**config.mk**
```make
export PLATFORM = asap7
export DESIGN_NAME = mem_port_arbiter
export DESIGN_NICKNAME = d
export VERILOG_FILES = /design/src/rtl/mem_port_arbiter.sv
export SDC_FILE = /design/constraint.sdc
export NUM_CORES = 1
export LEC_CHECK = 0
export BUFFER_PORTS_ARGS = -buffer_cell BUFx3_ASAP7_75t_R
export CAP_MARGIN = 20
export CORE_UTILIZATION = 48
export CORNER = BC
export CTS_CLUSTER_DIAMETER = 15
export CTS_CLUSTER_SIZE = 40
export DETAILED_ROUTE_END_ITERATION = 12
export PLACE_DENSITY = 0.93
export SLEW_MARGIN = 20
export SYNTH_ARGS = -nofsm -noshare
export SYNTH_HDL_FRONTEND = slang
export SYNTH_SLANG_ARGS = --single-unit
```
**constraint.sdc**
```tcl
# times in ps, capacitances in fF
create_clock -name clk -period 280 [get_ports clk]
set_clock_uncertainty 15 [all_clocks]
set_input_delay 42 -clock clk [delete_from_list [all_inputs] [get_ports clk]]
set_output_delay 42 -clock clk [all_outputs]
set_load 2 [all_outputs]
```
**src/rtl/mem_port_arbiter.sv**
```systemverilog
// Shares one memory bus between instruction fetch (I) and load/store (D).
// D has priority with a starvation guard for I; responses are routed back in order via a tag FIFO.
module mem_port_arbiter #(
  parameter int unsigned AW           = 32,
  parameter int unsigned DW           = 32,
  parameter int unsigned MAX_OUT      = 2,
  parameter int unsigned STARVE_LIMIT = 4
) (
  input  logic            clk,
  input  logic            rst,
  input  logic            i_valid_i,
  output logic            i_ready_o,
  input  logic [AW-1:0]   i_addr_i,
  input  logic            d_valid_i,
  output logic            d_ready_o,
  input  logic [AW-1:0]   d_addr_i,
  input  logic            d_we_i,
  input  logic [DW-1:0]   d_wdata_i,
  input  logic [DW/8-1:0] d_wstrb_i,
  output logic            m_valid_o,
  input  logic            m_ready_i,
  output logic [AW-1:0]   m_addr_o,
  output logic            m_we_o,
  output logic [DW-1:0]   m_wdata_o,
  output logic [DW/8-1:0] m_wstrb_o,
  input  logic            m_rvalid_i,
  input  logic [DW-1:0]   m_rdata_i,
  output logic            i_rvalid_o,
  output logic            d_rvalid_o,
  output logic [DW-1:0]   rdata_o,
  output logic            err_o
);

  localparam int unsigned CW = $clog2(MAX_OUT + 1);
  localparam int unsigned PW = (MAX_OUT > 1) ? $clog2(MAX_OUT) : 1;
  localparam int unsigned TW = $clog2(STARVE_LIMIT + 1);

  logic [CW-1:0]      out_cnt;
  logic [TW-1:0]      starve_cnt;
  logic [MAX_OUT-1:0] tag_mem;
  logic [PW-1:0]      wr_ptr;
  logic [PW-1:0]      rd_ptr;
  logic               cke;
  logic               allow;
  logic               starved;
  logic               win_i;
  logic               win_d;
  logic               accept;
  logic               pop;
  logic               head_tag;

  function automatic logic [PW-1:0] ptr_inc(input logic [PW-1:0] p);
    return (p == PW'(MAX_OUT - 1)) ? '0 : p + PW'(1);
  endfunction

  // Grant decision; capacity uses the pre-update outstanding count.
  always_comb begin
    cke      = ~m_valid_o | m_ready_i;
    allow    = cke && (out_cnt < CW'(MAX_OUT));
    starved  = (starve_cnt == TW'(STARVE_LIMIT)) && i_valid_i;
    win_i    = allow && i_valid_i && (starved || !d_valid_i);
    win_d    = allow && d_valid_i && !starved;
    accept   = win_i | win_d;
    head_tag = tag_mem[rd_ptr];
    pop      = m_rvalid_i && (out_cnt != '0);
  end

  assign i_ready_o  = win_i;
  assign d_ready_o  = win_d;
  assign i_rvalid_o = pop & ~head_tag;
  assign d_rvalid_o = pop & head_tag;
  assign rdata_o    = m_rdata_i;

  always_ff @(posedge clk) begin
    if (rst) begin
      m_valid_o  <= 1'b0;
      m_addr_o   <= '0;
      m_we_o     <= 1'b0;
      m_wdata_o  <= '0;
      m_wstrb_o  <= '0;
      tag_mem    <= '0;
      wr_ptr     <= '0;
      rd_ptr     <= '0;
      out_cnt    <= '0;
      starve_cnt <= '0;
      err_o      <= 1'b0;
    end else begin
      // Bus request register: holds while the bus stalls it.
      if (cke) begin
        m_valid_o <= accept;
        if (win_d) begin
          m_addr_o  <= d_addr_i;
          m_we_o    <= d_we_i;
          m_wdata_o <= d_wdata_i;
          m_wstrb_o <= d_wstrb_i;
        end else if (win_i) begin
          m_addr_o  <= i_addr_i;
          m_we_o    <= 1'b0;
          m_wdata_o <= '0;
          m_wstrb_o <= '0;
        end
      end
      if (accept) begin
        tag_mem[wr_ptr] <= win_d;
        wr_ptr          <= ptr_inc(wr_ptr);
      end
      if (pop) begin
        rd_ptr <= ptr_inc(rd_ptr);
      end
      if (accept && !pop) begin
        out_cnt <= out_cnt + CW'(1);
      end else if (!accept && pop) begin
        out_cnt <= out_cnt - CW'(1);
      end
      if (win_d && i_valid_i) begin
        if (starve_cnt != TW'(STARVE_LIMIT)) begin
          starve_cnt <= starve_cnt + TW'(1);
        end
      end else if (win_i) begin
        starve_cnt <= '0;
      end
      if (m_rvalid_i && (out_cnt == '0)) begin
        err_o <= 1'b1;
      end
    end
  end

endmodule
```
Yosys cells after proc, flatten, opt, wreduce, memory -nomap -nowiden --
Index checks and enable logic that the tools add are counted.
Storage, ports and cells: flip-flop bits (word level) 80
Cells by class: add/sub/neg operators 5, order comparisons 4, equality and inequality tests 3, muxes and demuxes 20, bitwise gates (word level) 6, reductions and logical operators 24
Operators by type and width (number):
- $mux W32 | 4
- $logic_and A1 B1 Y1 | 12
- $mux W3 | 3
- $mux W4 | 2
- $reduce_bool A2 Y1 | 4
- $mux W1 | 7
- $logic_not A1 Y1 | 4
- $lt A1 B2 Y1 const B | 2
- $mux W2 | 2
- $reduce_and A2 Y1 | 2
- $add A3 B1 Y3 const B | 1
- $eq A3 B3 Y1 const B | 1
- $ne A3 B3 Y1 const B | 1
- $add A1 B1 Y1 const B | 2
- $add A2 B1 Y2 const B | 1
- $and A1 B1 Y1 | 2
- $bwmux W2 | 1
- $logic_not A2 Y1 | 1
- $lt A2 B2 Y1 const B | 1
- $ne A2 B1 Y1 const B | 1
- $not A1 Y1 | 2
- $or A1 B1 Y1 | 2
- $sub A2 B1 Y2 const B | 1
- $demux W1 S1 | 1
- 2 further kinds | 2

Longest topological paths before layout --
Gate-level depths: netlist of run 1.
word-level depth 10, gate-level depth with buffers 7, gate-level depth less buffers 5

Least setup slack after synthesis of run 1 --
Ideal clock, no wire load.
kind reg2out, start reg starve_cnt[0], end out d_ready_o, arrival 141.9 ps, required time 223.0 ps, setup slack 81.1 ps, cell stages (with the launch flop) 7, buffers on the path 2, path through DFFHQNx1 > INVx1 > OA31x2 > NAND2x2 > INVx2 > BUFx6f > BUFx12f
On the way: longest elaborated chain between the ends 4
Ends and longest elaborated chain:
- start, declared | RTL line 39 | logic [TW-1:0] starve_cnt;
- start signal, assigned | RTL line 117 | starve_cnt <= starve_cnt + TW'(1);
- $eq A3 B3 Y1 | RTL line 60 | starved = (starve_cnt == TW'(STARVE_LIMIT)) && i_valid_i;
- $logic_and A1 B1 Y1 | RTL line 60
- $logic_not A1 Y1 | RTL line 62 | win_d = allow && d_valid_i && !starved;
- $logic_and A1 B1 Y1 | RTL line 62
- end, declared | RTL line 15 | output logic d_ready_o,
Every way passes these cells.

Final worst setup path of run 1 --
start reg starve_cnt[0], end out i_ready_o
On the way: longest elaborated chain between the ends 4
Ends and longest elaborated chain:
- $eq A3 B3 Y1 | RTL line 60
- $logic_and A1 B1 Y1 | RTL line 60
- $logic_or A1 B1 Y1 | RTL line 61 | win_i = allow && i_valid_i && (starved || !d_valid_i);
- $logic_and A1 B1 Y1 | RTL line 61
- end, declared | RTL line 12 | output logic i_ready_o,
Every way passes these cells.

==> results.md, run 1 <==
- Row Count: 37
- Pwr/cell area: 15200 nW/um^2
- Post-synth cell types: 26
- DR WL/cell: 1.948 um
- F_max: 3711 MHz
- R2r setup slk: 60 ps
- Max-slew headroom: 66.58%
- Setup TNS: 0 ps
- RSZ-0062 raised after global routing: no
- Clock Sink Count: 80
- Ports: 246
- Maximum fanout along the worst path: 35
- Adder-cell share of the synthesized area: 0%
- Most frequent CP cell: BUFx3
- TritonCTS Buffers: 9
- Final Instance Area: 71.59 um^2
- Worst-Margin Slew: 107.0 ps
- Starting Density: 49.58%
- Hold Path Depth: 3
- Seq/Total Area, Yosys: 46.15%
- # diodes: 0
- Multi-input combinational cell area: 19.10 um^2
- Synth top area cells: DFFHQNx1 46%, AO32x1 8.8%, OA21x2 8.3%, OA211x2 8.1%, BUFx2 7.8%
- Chip height: 12.26 um
- FF/Latch Area: 23.33 um^2
- CP Launch Type: register
- Vias per inst: 6.591
- CTS clock-pin slew for the worst setup and hold paths: 27 ps
- Cells after synthesis: 400
- Post-DP HPWL: 922.7 um
- CP max stage delay: 51 ps
- Fraction of layout cells with a size suffix above 1: 59.02%
- Port Buffers: 181
- RR Startpoint: out_cnt[1]
- YS warnings: 1
- CP Capture Type: output port
- Vias after detailed routing: 4541
- Flop and latch count out of synthesis: 80
- Critical Path AT: 212 ps
- CP top delay family: buffers and inverters
- Yosys top cell area share: 46.15%
- Count leader, synth: DFFHQNx1
- Die area: 150.4 um^2
- Core Region: 102.0 um^2
- Post-Syn Nets: 539
- Hold path startpoint: d_wdata_i[26]
- Simple-Gate Fraction of Synth Area: 10.01%
- Largest net degree at the start of global routing: 38
- Hold Crit Class: in -> reg
- Final Hold Viols: 0
- Worst R2R Path Depth: 5
- Dpl cell area: 64.52 um^2
- CTS Buffer Depth: 2
- Crit Path Class: reg -> out
- TritonCTS clock tree: done
- Compound-Gate Fraction of Synth Area: 27.46%
- Max-slew violations: 0
- Setup violations, final: 0
- Hold Path Sink: m_wdata_o[26]
- Final wirelength: 1.342 mm
- Total GRT Usage: 10.76%
- CP cell instances: INVx1, OA31x2, BUFx3, NOR2x1, BUFx3
- Total global routing overflow: 0
- Leak Pwr: 44.33 nW
- Synth cell count leaders: 80 x DFFHQNx1, 79 x INVx1, 54 x BUFx2
- Slowest cell on the critical path: DFFHQNx1
- Drt pass-1 iters: 4
- Fin crit share: 96.24%
- Largest family of logic cells by synthesized area: compound AO/OA/AOI/OAI gates
- Synthesized area: 50.55 um^2
- XOR/XNOR share of the synthesized area: 0.3173%
- WP data required: 223 ps
- DRC Markers: 0
- Main flop type after synthesis: DFFHQNx1
- FF-to-FF End: m_addr_o[12]
- Clock Root Buffer: BUFx2
- Worst skew pair latency: 46 ps
- CP Buf/Inv Count: 3
- DRT iter0 DRCs: 84
- Mean Syn Cell Area: 0.1264 um^2
- Max IR drop VDD: 6.737 mV
- Final GP Congestion: 0.5519
- H-tree lvl count: 3
- Chip width: 12.26 um
- # fillers: 433
- # Max-Cap Violations: 0
- First-pass GRT wire length: 2.102 mm
- Final worst path period need: 269.5 ps
- Number of global-route vias before repair: 4545
- Final net count: 750
- Number of nets with antenna violations after routing: 0
- Status: complete, no violations
- Dominant cell type by area after synthesis: DFFHQNx1
- FFs w/ async S/R, synth: 0%
- Area delta synth->final: 41.62%
stage by stage:
step / util [%] / instances / power (W) / setup slack (ps) / hold WS (ps)
6_report: 70.21 / 689 / 0.001088 / 10.53 / 4.129
4_1_cts: 70.21 / 689 / 0.001089 / 10.37 / 2.592
3_3_place_gp: 63.28 / 602 / 0.0007764 / 63.66 / 28.05
3_5_place_dp: 63.28 / 602 / 0.0007801 / 62.48 / 28.74
5_1_grt: 70.21 / 689 / 0.001118 / 1.775 / 0.02601
2_1_floorplan: - / 400 / 0.0006889 / 81.05 / 21.73
timing repair:
action,CTS,global route
hold buffers,72,0
hold endpoints to repair,73,0
gates resized for setup,0,0
setup buffers,0,0
tightest hold or removal path, stage by stage:
cell and delay (ps):
BUFx2 10, BUFx3 11, AO32x1 15
power by group:
part | switching [W] | leakage (nW) | total, W | internal (W)
logic | 0.000128 | 29.9 | 0.000297 | 0.000169
clock network | 0.000142 | 1.48 | 0.000298 | 0.000156
registers | 0.0000147 | 12.9 | 0.000493 | 0.000478
kinds of logic after synthesis:
kind of cell	after synthesis
flops	80
simple gates	56
compound gates	124
xor+xnor	1
buf+inv	139
worst max path at each step:
stage               depth (start not counted)           from         to
CTS                                         5  starve_cnt[0]  i_ready_o
global placement                            6      i_valid_i  i_ready_o
floorplan                                   6  starve_cnt[0]  d_ready_o
global route                                5  starve_cnt[0]  i_ready_o
finish                                      5  starve_cnt[0]  i_ready_o
detailed placement                          6      i_valid_i  i_ready_o
registers in the layout (all words and copies together) (netlist names):
| signal | flops |
|---|---|
| m_wdata_o | 32 |
| wr_ptr | 1 |
| tag_mem | 2 |
| rd_ptr | 1 |
| m_valid_o | 1 |
| m_wstrb_o | 4 |
| starve_cnt | 3 |
| m_we_o | 1 |
| m_addr_o | 32 |
| out_cnt | 2 |
| err_o | 1 |
placed cells by master (no fill, tap or decap), types with 6 or more instances in the layout:
| cell | n |
|---|---|
| NAND2x1 | 6 |
| BUFx3 | 186 |
| INVx1 | 79 |
| DFFHQNx1 | 80 |
| AND2x2 | 6 |
| AO32x1 | 38 |
| OR3x1 | 32 |
| BUFx2 | 81 |
| OA21x2 | 41 |
| OA211x2 | 35 |
per-layer routing:
metal  wire length, um  track usage [%]
M7                   0                0
M6                   1           0.2517
M2                 426            20.55
M3                 620            20.94
M5                  75            4.533
M4                 218            6.870
cell type report:
class / instances / share of cell area [%]
Clock buffer: 15 / 2.546
Multi-Input combinational cell: 181 / 26.68
Timing Repair Buffer: 259 / 30.26
Inverter: 80 / 4.908
Tap cell: 74 / 3.014
Sequential cell: 80 / 32.59
No activity file was read; power rests on OpenSTA's default activity.
==> run 2: changes to the inputs <==
- ABC_AREA: default -> 1
- CORE_UTILIZATION: 48 -> 50
==> results.md, run 2 <==
- Clock Sink Count: 80 (unchanged)
- Largest family of logic cells by synthesized area: compound AO/OA/AOI/OAI gates
- Setup violations, final: 0 (unchanged)
- Most frequent CP cell: BUFx2
- Chip width: 12.62 um (+2.9%)
- Final worst path period need: 269.3 ps (-0.1170 ps)
- Main flop type after synthesis: DFFHQNx1
- M2 Routed Length: 488 um (+15%)
- Row Count: 39 (+5.4%)
- Total GRT Usage: 10.83% (+0.063 points)
- Compound-Gate Fraction of Synth Area: 27.35% (-0.11 points)
- Number of global-route vias before repair: 4679 (+2.9%)
- Die area: 159.3 um^2 (+5.9%)
- Max IR drop VDD: 8.879 mV (+32%)
- Crit Path Class: reg -> reg
- CP max stage delay: 49 ps (-2 ps)
- Final GP Congestion: 0.5371 (-2.7%)
- # fillers: 453 (+4.6%)
- Total global routing overflow: 0 (unchanged)
- CP Capture Type: register
- TritonCTS Buffers: 9 (unchanged)
- Final wirelength: 1.520 mm (+13%)
- DRC Markers: 0 (unchanged)
- Synth cell count leaders: 84 x INVx1, 80 x DFFHQNx1, 53 x BUFx2
- # diodes: 0 (unchanged)
- Cells after synthesis: 446 (+12%)
- F_max: 3713 MHz (about the same)
- Largest net degree at the start of global routing: 43 (+13%)
- First-pass GRT wire length: 2.241 mm (+6.6%)
- DR WL/cell: 1.881 um (-3.4%)
- Pwr Total: 0.001722 W (+58%)
- CTS Buffer Depth: 2 (unchanged)
- WP data required: 313 ps (+90 ps)
- Worst-Margin Slew: 127.7 ps (+20.77 ps)
- Final Hold Viols: 0 (unchanged)
- XOR/XNOR share of the synthesized area: 0.2844% (-0.033 points)
- Number of nets with antenna violations after routing: 0 (unchanged)
- Largest regs: m_addr_o x32, m_wdata_o x32, m_wstrb_o x4
- H-tree lvl count: 3 (unchanged)
- Post-CTS sizing: 0 (unchanged)
- Fraction of layout cells with a size suffix above 1: 53.70% (-5.3 points)
- Mean Syn Cell Area: 0.1264 um^2 (about the same)
- Post-Syn Nets: 585 (+8.5%)
- # Max-Cap Violations: 0 (unchanged)
- Yosys top cell area share: 41.37% (-4.8 points)
- Worst skew pair latency: 48 ps (+2 ps)
- FF/Latch Area: 23.33 um^2 (unchanged)
- Count leader, synth: INVx1
- Flop and latch count out of synthesis: 80 (unchanged)
- Port Buffers: 181 (unchanged)
- Max-slew headroom: 60.09% (-6.5 points)
- TritonCTS clock tree: done
- Commonest non-fill, non-tap cell in the layout: BUFx3
- Core Region: 111.5 um^2 (+9.3%)
- M4 wire length: 185 um (-15%)
- Starting Density: 50.60% (+1.0 points)
- Ports: 246 (unchanged)
- Vias per inst: 6.179 (-6.2%)
- Critical Path AT: 302 ps (+90 ps)
- Max-slew violations: 0 (unchanged)
- Setup TNS: 0 ps (unchanged)
- Chip height: 12.62 um (+2.9%)
- FFs w/ async S/R, synth: 0% (unchanged)
- YS warnings: 1 (unchanged)
- Most frequent cells in the layout: 187 x BUFx3, 144 x BUFx2, 84 x INVx1
- Synth top area cells: DFFHQNx1 41%, AO22x1 8.6%, AOI22x1 8.3%, AOI21x1 7.9%, BUFx2 6.9%
- Drt pass-1 iters: 4 (unchanged)
- CP cell instances: OAI21x1, NOR2x1, INVx1, NOR2x2, BUFx3, BUFx6f, AOI22x1, BUFx2, AOI21x1, BUFx2
- CTS clock-pin slew for the worst setup and hold paths: 30 ps (+4 ps)
- Status: complete, no violations
- Vias after detailed routing: 4993 (+10%)
- Pwr/cell area: 20580 nW/um^2 (+35%)
- DRT iter0 DRCs: 78 (-7.1%)
- Synthesized area: 56.40 um^2 (+12%)
- Clock Root Buffer: BUFx2
- Hold Crit Class: in -> reg
- Multi-input combinational cell area: 25.06 um^2 (+31%)
- Final net count: 864 (+15%)
- CP Launch Type: register
- Simple-Gate Fraction of Synth Area: 16.70% (+6.7 points)
- Post-synth cell types: 23 (-12%)
- Seq/Total Area, Yosys: 41.37% (-4.8 points)
- RSZ-0062 raised after global routing: no
- Fin crit share: 96.20% (about the same)
- Post-DP HPWL: 983.6 um (+6.6%)
- Maximum fanout along the worst path: 17 (-51%)
- Dominant cell type by area after synthesis: DFFHQNx1
- Leak Pwr: 51.88 nW (+17%)
- Adder-cell share of the synthesized area: 0% (unchanged)
- Slowest cell on the critical path: DFFHQNx1
- Area delta synth->final: 48.37%
- M3 Routed Length: 759 um (+22%)
==> run 2: final timing paths <==
check                                   from            to  slack [ps]  cells past startpoint
worst max-delay path               m_valid_o  m_addr_o[13]          11                     10
worst min register to register        rd_ptr        rd_ptr          32                      1
worst min-delay path            d_addr_i[10]  m_addr_o[10]           3                      4
worst max register to register     m_valid_o  m_addr_o[13]          11                     10
==> run 2: timing repair <==
item | 4_1_cts | 5_1_grt
setup endpoints to repair | 1 | 0
hold buffers | 80 | 54
endpoints found under the hold margin | 33 | 54
setup buffers | 1 | 0
==> run 2: cells by family after synthesis <==
group | after synthesis
AOI/OAI and AO/OA | 121
xor gates and xnor gates | 1
buffers and inverters | 141
DFF | 80
and+or+nand+nor | 103
==> run 2: where the power goes <==
group,switching (W),total (W),internal [W]
combinational,0.000387,0.000740,0.000354
sequential,0.0000320,0.000580,0.000548
clock,0.000156,0.000402,0.000247
==> run 2: worst max-delay path: cells and delay by family (launching register included) <==
family          cells  cell delay, ps
buf+inv             5             110
compound gates      3              52
flops               1              49
simple gates        2              35
==> run 2: metrics by stage <==
step	area [um^2]	cells	util, %	hold slack (ps)	worst slack (ps)
CTS	79.74	754	71.55	0.04783	16.59
global route	83.67	808	75.08	0.02031	1.179
finish	83.67	808	75.08	2.720	10.65
floorplan	56.40	446	-	27.88	69.24
detailed placement	71.19	657	63.88	29.43	31.50
global placement	71.19	657	63.88	29.14	33.26
==> run 2: area by class of cell <==
class,count,share of cell area [%]
clock buffers,16,3.136
inverters,84,4.391
multi-input cells,225,29.95
flip-flops and latches,80,27.88
well taps,78,2.718
repair buffers,325,31.92
==> run 2: routing by layer <==
| layer | global-route usage, % | share of wire, % | vias up |
|---|---|---|---|
| M1 | - | - | 1963 |
| M2 | 21.03 | 32 | 2494 |
| M3 | 21.54 | 50 | 387 |
| M4 | 5.599 | 12 | 139 |
| M5 | 4.918 | 5.6 | 10 |
| M6 | 0.1949 | 0.066 | 0 |
| M7 | 0 | 0 | - |
==> run 3: changes to the inputs <==
- clock period: 280 -> 330 ps (I/O delays scaled with it)
==> results.md, run 3 (synthesis results as in run 2) <==
- Clock Root Buffer: BUFx2
- Post-CTS sizing: 0 (unchanged)
- Number of global-route vias before repair: 4617 (-1.3%)
- FF-to-FF End: m_addr_o[26]
- Setup violations, final: 0 (unchanged)
- Fin crit share: 84.56%
- WP data required: 266 ps (-47 ps)
- # Max-Cap Violations: 0 (unchanged)
- Max IR drop VDD: 6.988 mV (-21%)
- DR WL/cell: 1.800 um (-4.3%)
- Number of nets with antenna violations after routing: 0 (unchanged)
- RSZ-0062 raised after global routing: no
- Status: complete, no violations
- Vias per inst: 6.211 (+0.51%)
- Leak Pwr: 47.22 nW (-9.0%)
- Final GP Congestion: 0.5504 (+2.5%)
- Setup TNS: 0 ps (unchanged)
- # hold bufs at CTS: 62 (-23%)
- Final wirelength: 1.323 mm (-13%)
- CTS Buffer Depth: 2 (unchanged)
- Pwr Total: 0.001310 W (-24%)
- Final worst path period need: 279.0 ps
- RR Startpoint: starve_cnt[0]
- Max-slew headroom: 53.84% (-6.2 points)
- Chip width: 12.62 um (unchanged)
- H-tree lvl count: 3 (unchanged)
- R2r setup slk: 72 ps (+61 ps)
- Final net count: 792 (-8.3%)
- Core Region: 111.5 um^2 (unchanged)
- Area delta synth->final: 36.76%
- Post-DP HPWL: 960.5 um (-2.3%)
- Largest regs: m_addr_o x32, m_wdata_o x32, m_wstrb_o x4
- F_max: 3584 MHz
- TritonCTS Buffers: 9 (unchanged)
- Worst R2R Path Depth: 7 (-3)
- Chip height: 12.62 um (unchanged)
- Crit Path Class: reg -> out
- Hold slack: 6.584 ps (+3.864 ps)
- Post-CTS Setup Inserts: 0 (-1)
- Largest net degree at the start of global routing: 40 (-7.0%)
- Maximum fanout along the worst path: 36 (+19)
- CTS clock-pin slew for the worst setup and hold paths: 28 ps (-2 ps)
- DRT iter0 DRCs: 26 (-67%)
- Total global routing overflow: 0 (unchanged)
- Drt pass-1 iters: 4 (unchanged)
- First-pass GRT wire length: 2.128 mm (-5.0%)
- Commonest non-fill, non-tap cell in the layout: BUFx3
- Final Instance Area: 77.13 um^2 (-7.8%)
- Ports: 246 (unchanged)
- Vias after detailed routing: 4565 (-8.6%)
- Clock Sink Count: 80 (unchanged)
- CP Capture Type: output port
- CP Launch Type: register
- Worst setup slack after placement: 85.32 ps (+53.83 ps)
- Final Hold Viols: 0 (unchanged)
- DRC Markers: 0 (unchanged)
- # diodes: 0 (unchanged)
- Hold Path Depth: 3 (-1)
- TritonCTS clock tree: done
- Hold path startpoint: m_ready_i
- Pwr/cell area: 16980 nW/um^2 (-17%)
- Setup ws final: 50.97 ps (+40.32 ps)
- Fraction of layout cells with a size suffix above 1: 48.55% (-5.1 points)
- Hold Path Sink: m_valid_o
- Worst skew pair latency: 46 ps (-2 ps)
- Worst-Margin Slew: 147.7 ps (+19.98 ps)
- Row Count: 39 (unchanged)
- Die area: 159.3 um^2 (unchanged)
- Most frequent cells in the layout: 189 x BUFx3, 84 x INVx1, 80 x DFFHQNx1
- Critical Path AT: 215 ps (-87 ps)
- Max-slew violations: 0 (unchanged)
- Hold Crit Class: in -> reg
- Port Buffers: 181 (unchanged)
- Total GRT Usage: 10.14% (-0.69 points)
- Starting Density: 50.60% (unchanged)
- Dpl cell area: 70.87 um^2 (-0.45%)
[run 3: final cells by class]
cell class              instances  area (um^2)
clock buffers                  14        1.516
clock inverters                 1      0.07290
fillers                       473        34.32
inverters                      84        3.674
multi-input cells             225        25.06
flip-flops and latches         80        23.33
well taps                      78        2.274
repair buffers                253        21.20
[run 3: through the flow]
stage	utilization (%)	std cells
floorplan	-	446
global placement	63.59	656
detailed placement	63.59	656
CTS	69.07	733
global route	69.20	735
finish	69.20	735
[run 3: metal layers]
layer | up-vias | global-route usage, % | wire length, um
M2 | 2297 | 19.69 | 451
M6 | 0 | 0.1949 | 1
M3 | 312 | 19.91 | 617
M4 | 128 | 5.895 | 176
M5 | 10 | 4.307 | 76
M1 | 1818 | - | -
M7 | - | 0 | 0
[run 3: worst max-delay path: stages, from the launching register on]
cell      delay, ps
DFFHQNx1         50
INVx1            12
NAND2x1           8
OAI21x1          20
NOR2x2           35
BUFx3            30
[run 3: worst max path at each step]
stage                     slack (ps)             to          start  depth (start not counted)
final                             51      d_ready_o  starve_cnt[2]                          5
after global routing              41      d_ready_o  starve_cnt[2]                          5
after global placement            88  m_wdata_o[28]      m_ready_i                          6
after detailed placement          85  m_wdata_o[28]      m_ready_i                          6
after floorplan                  110      i_ready_o      m_ready_i                          5
after CTS                         54      d_ready_o  starve_cnt[2]                          5
[run 3: power breakdown]
group | switching [W] | total (W) | internal, W
combinational | 0.000314 | 0.000593 | 0.000279
clock | 0.000122 | 0.000226 | 0.000104
sequential | 0.0000268 | 0.000491 | 0.000465
total | 0.000463 | 0.00131 | 0.000847
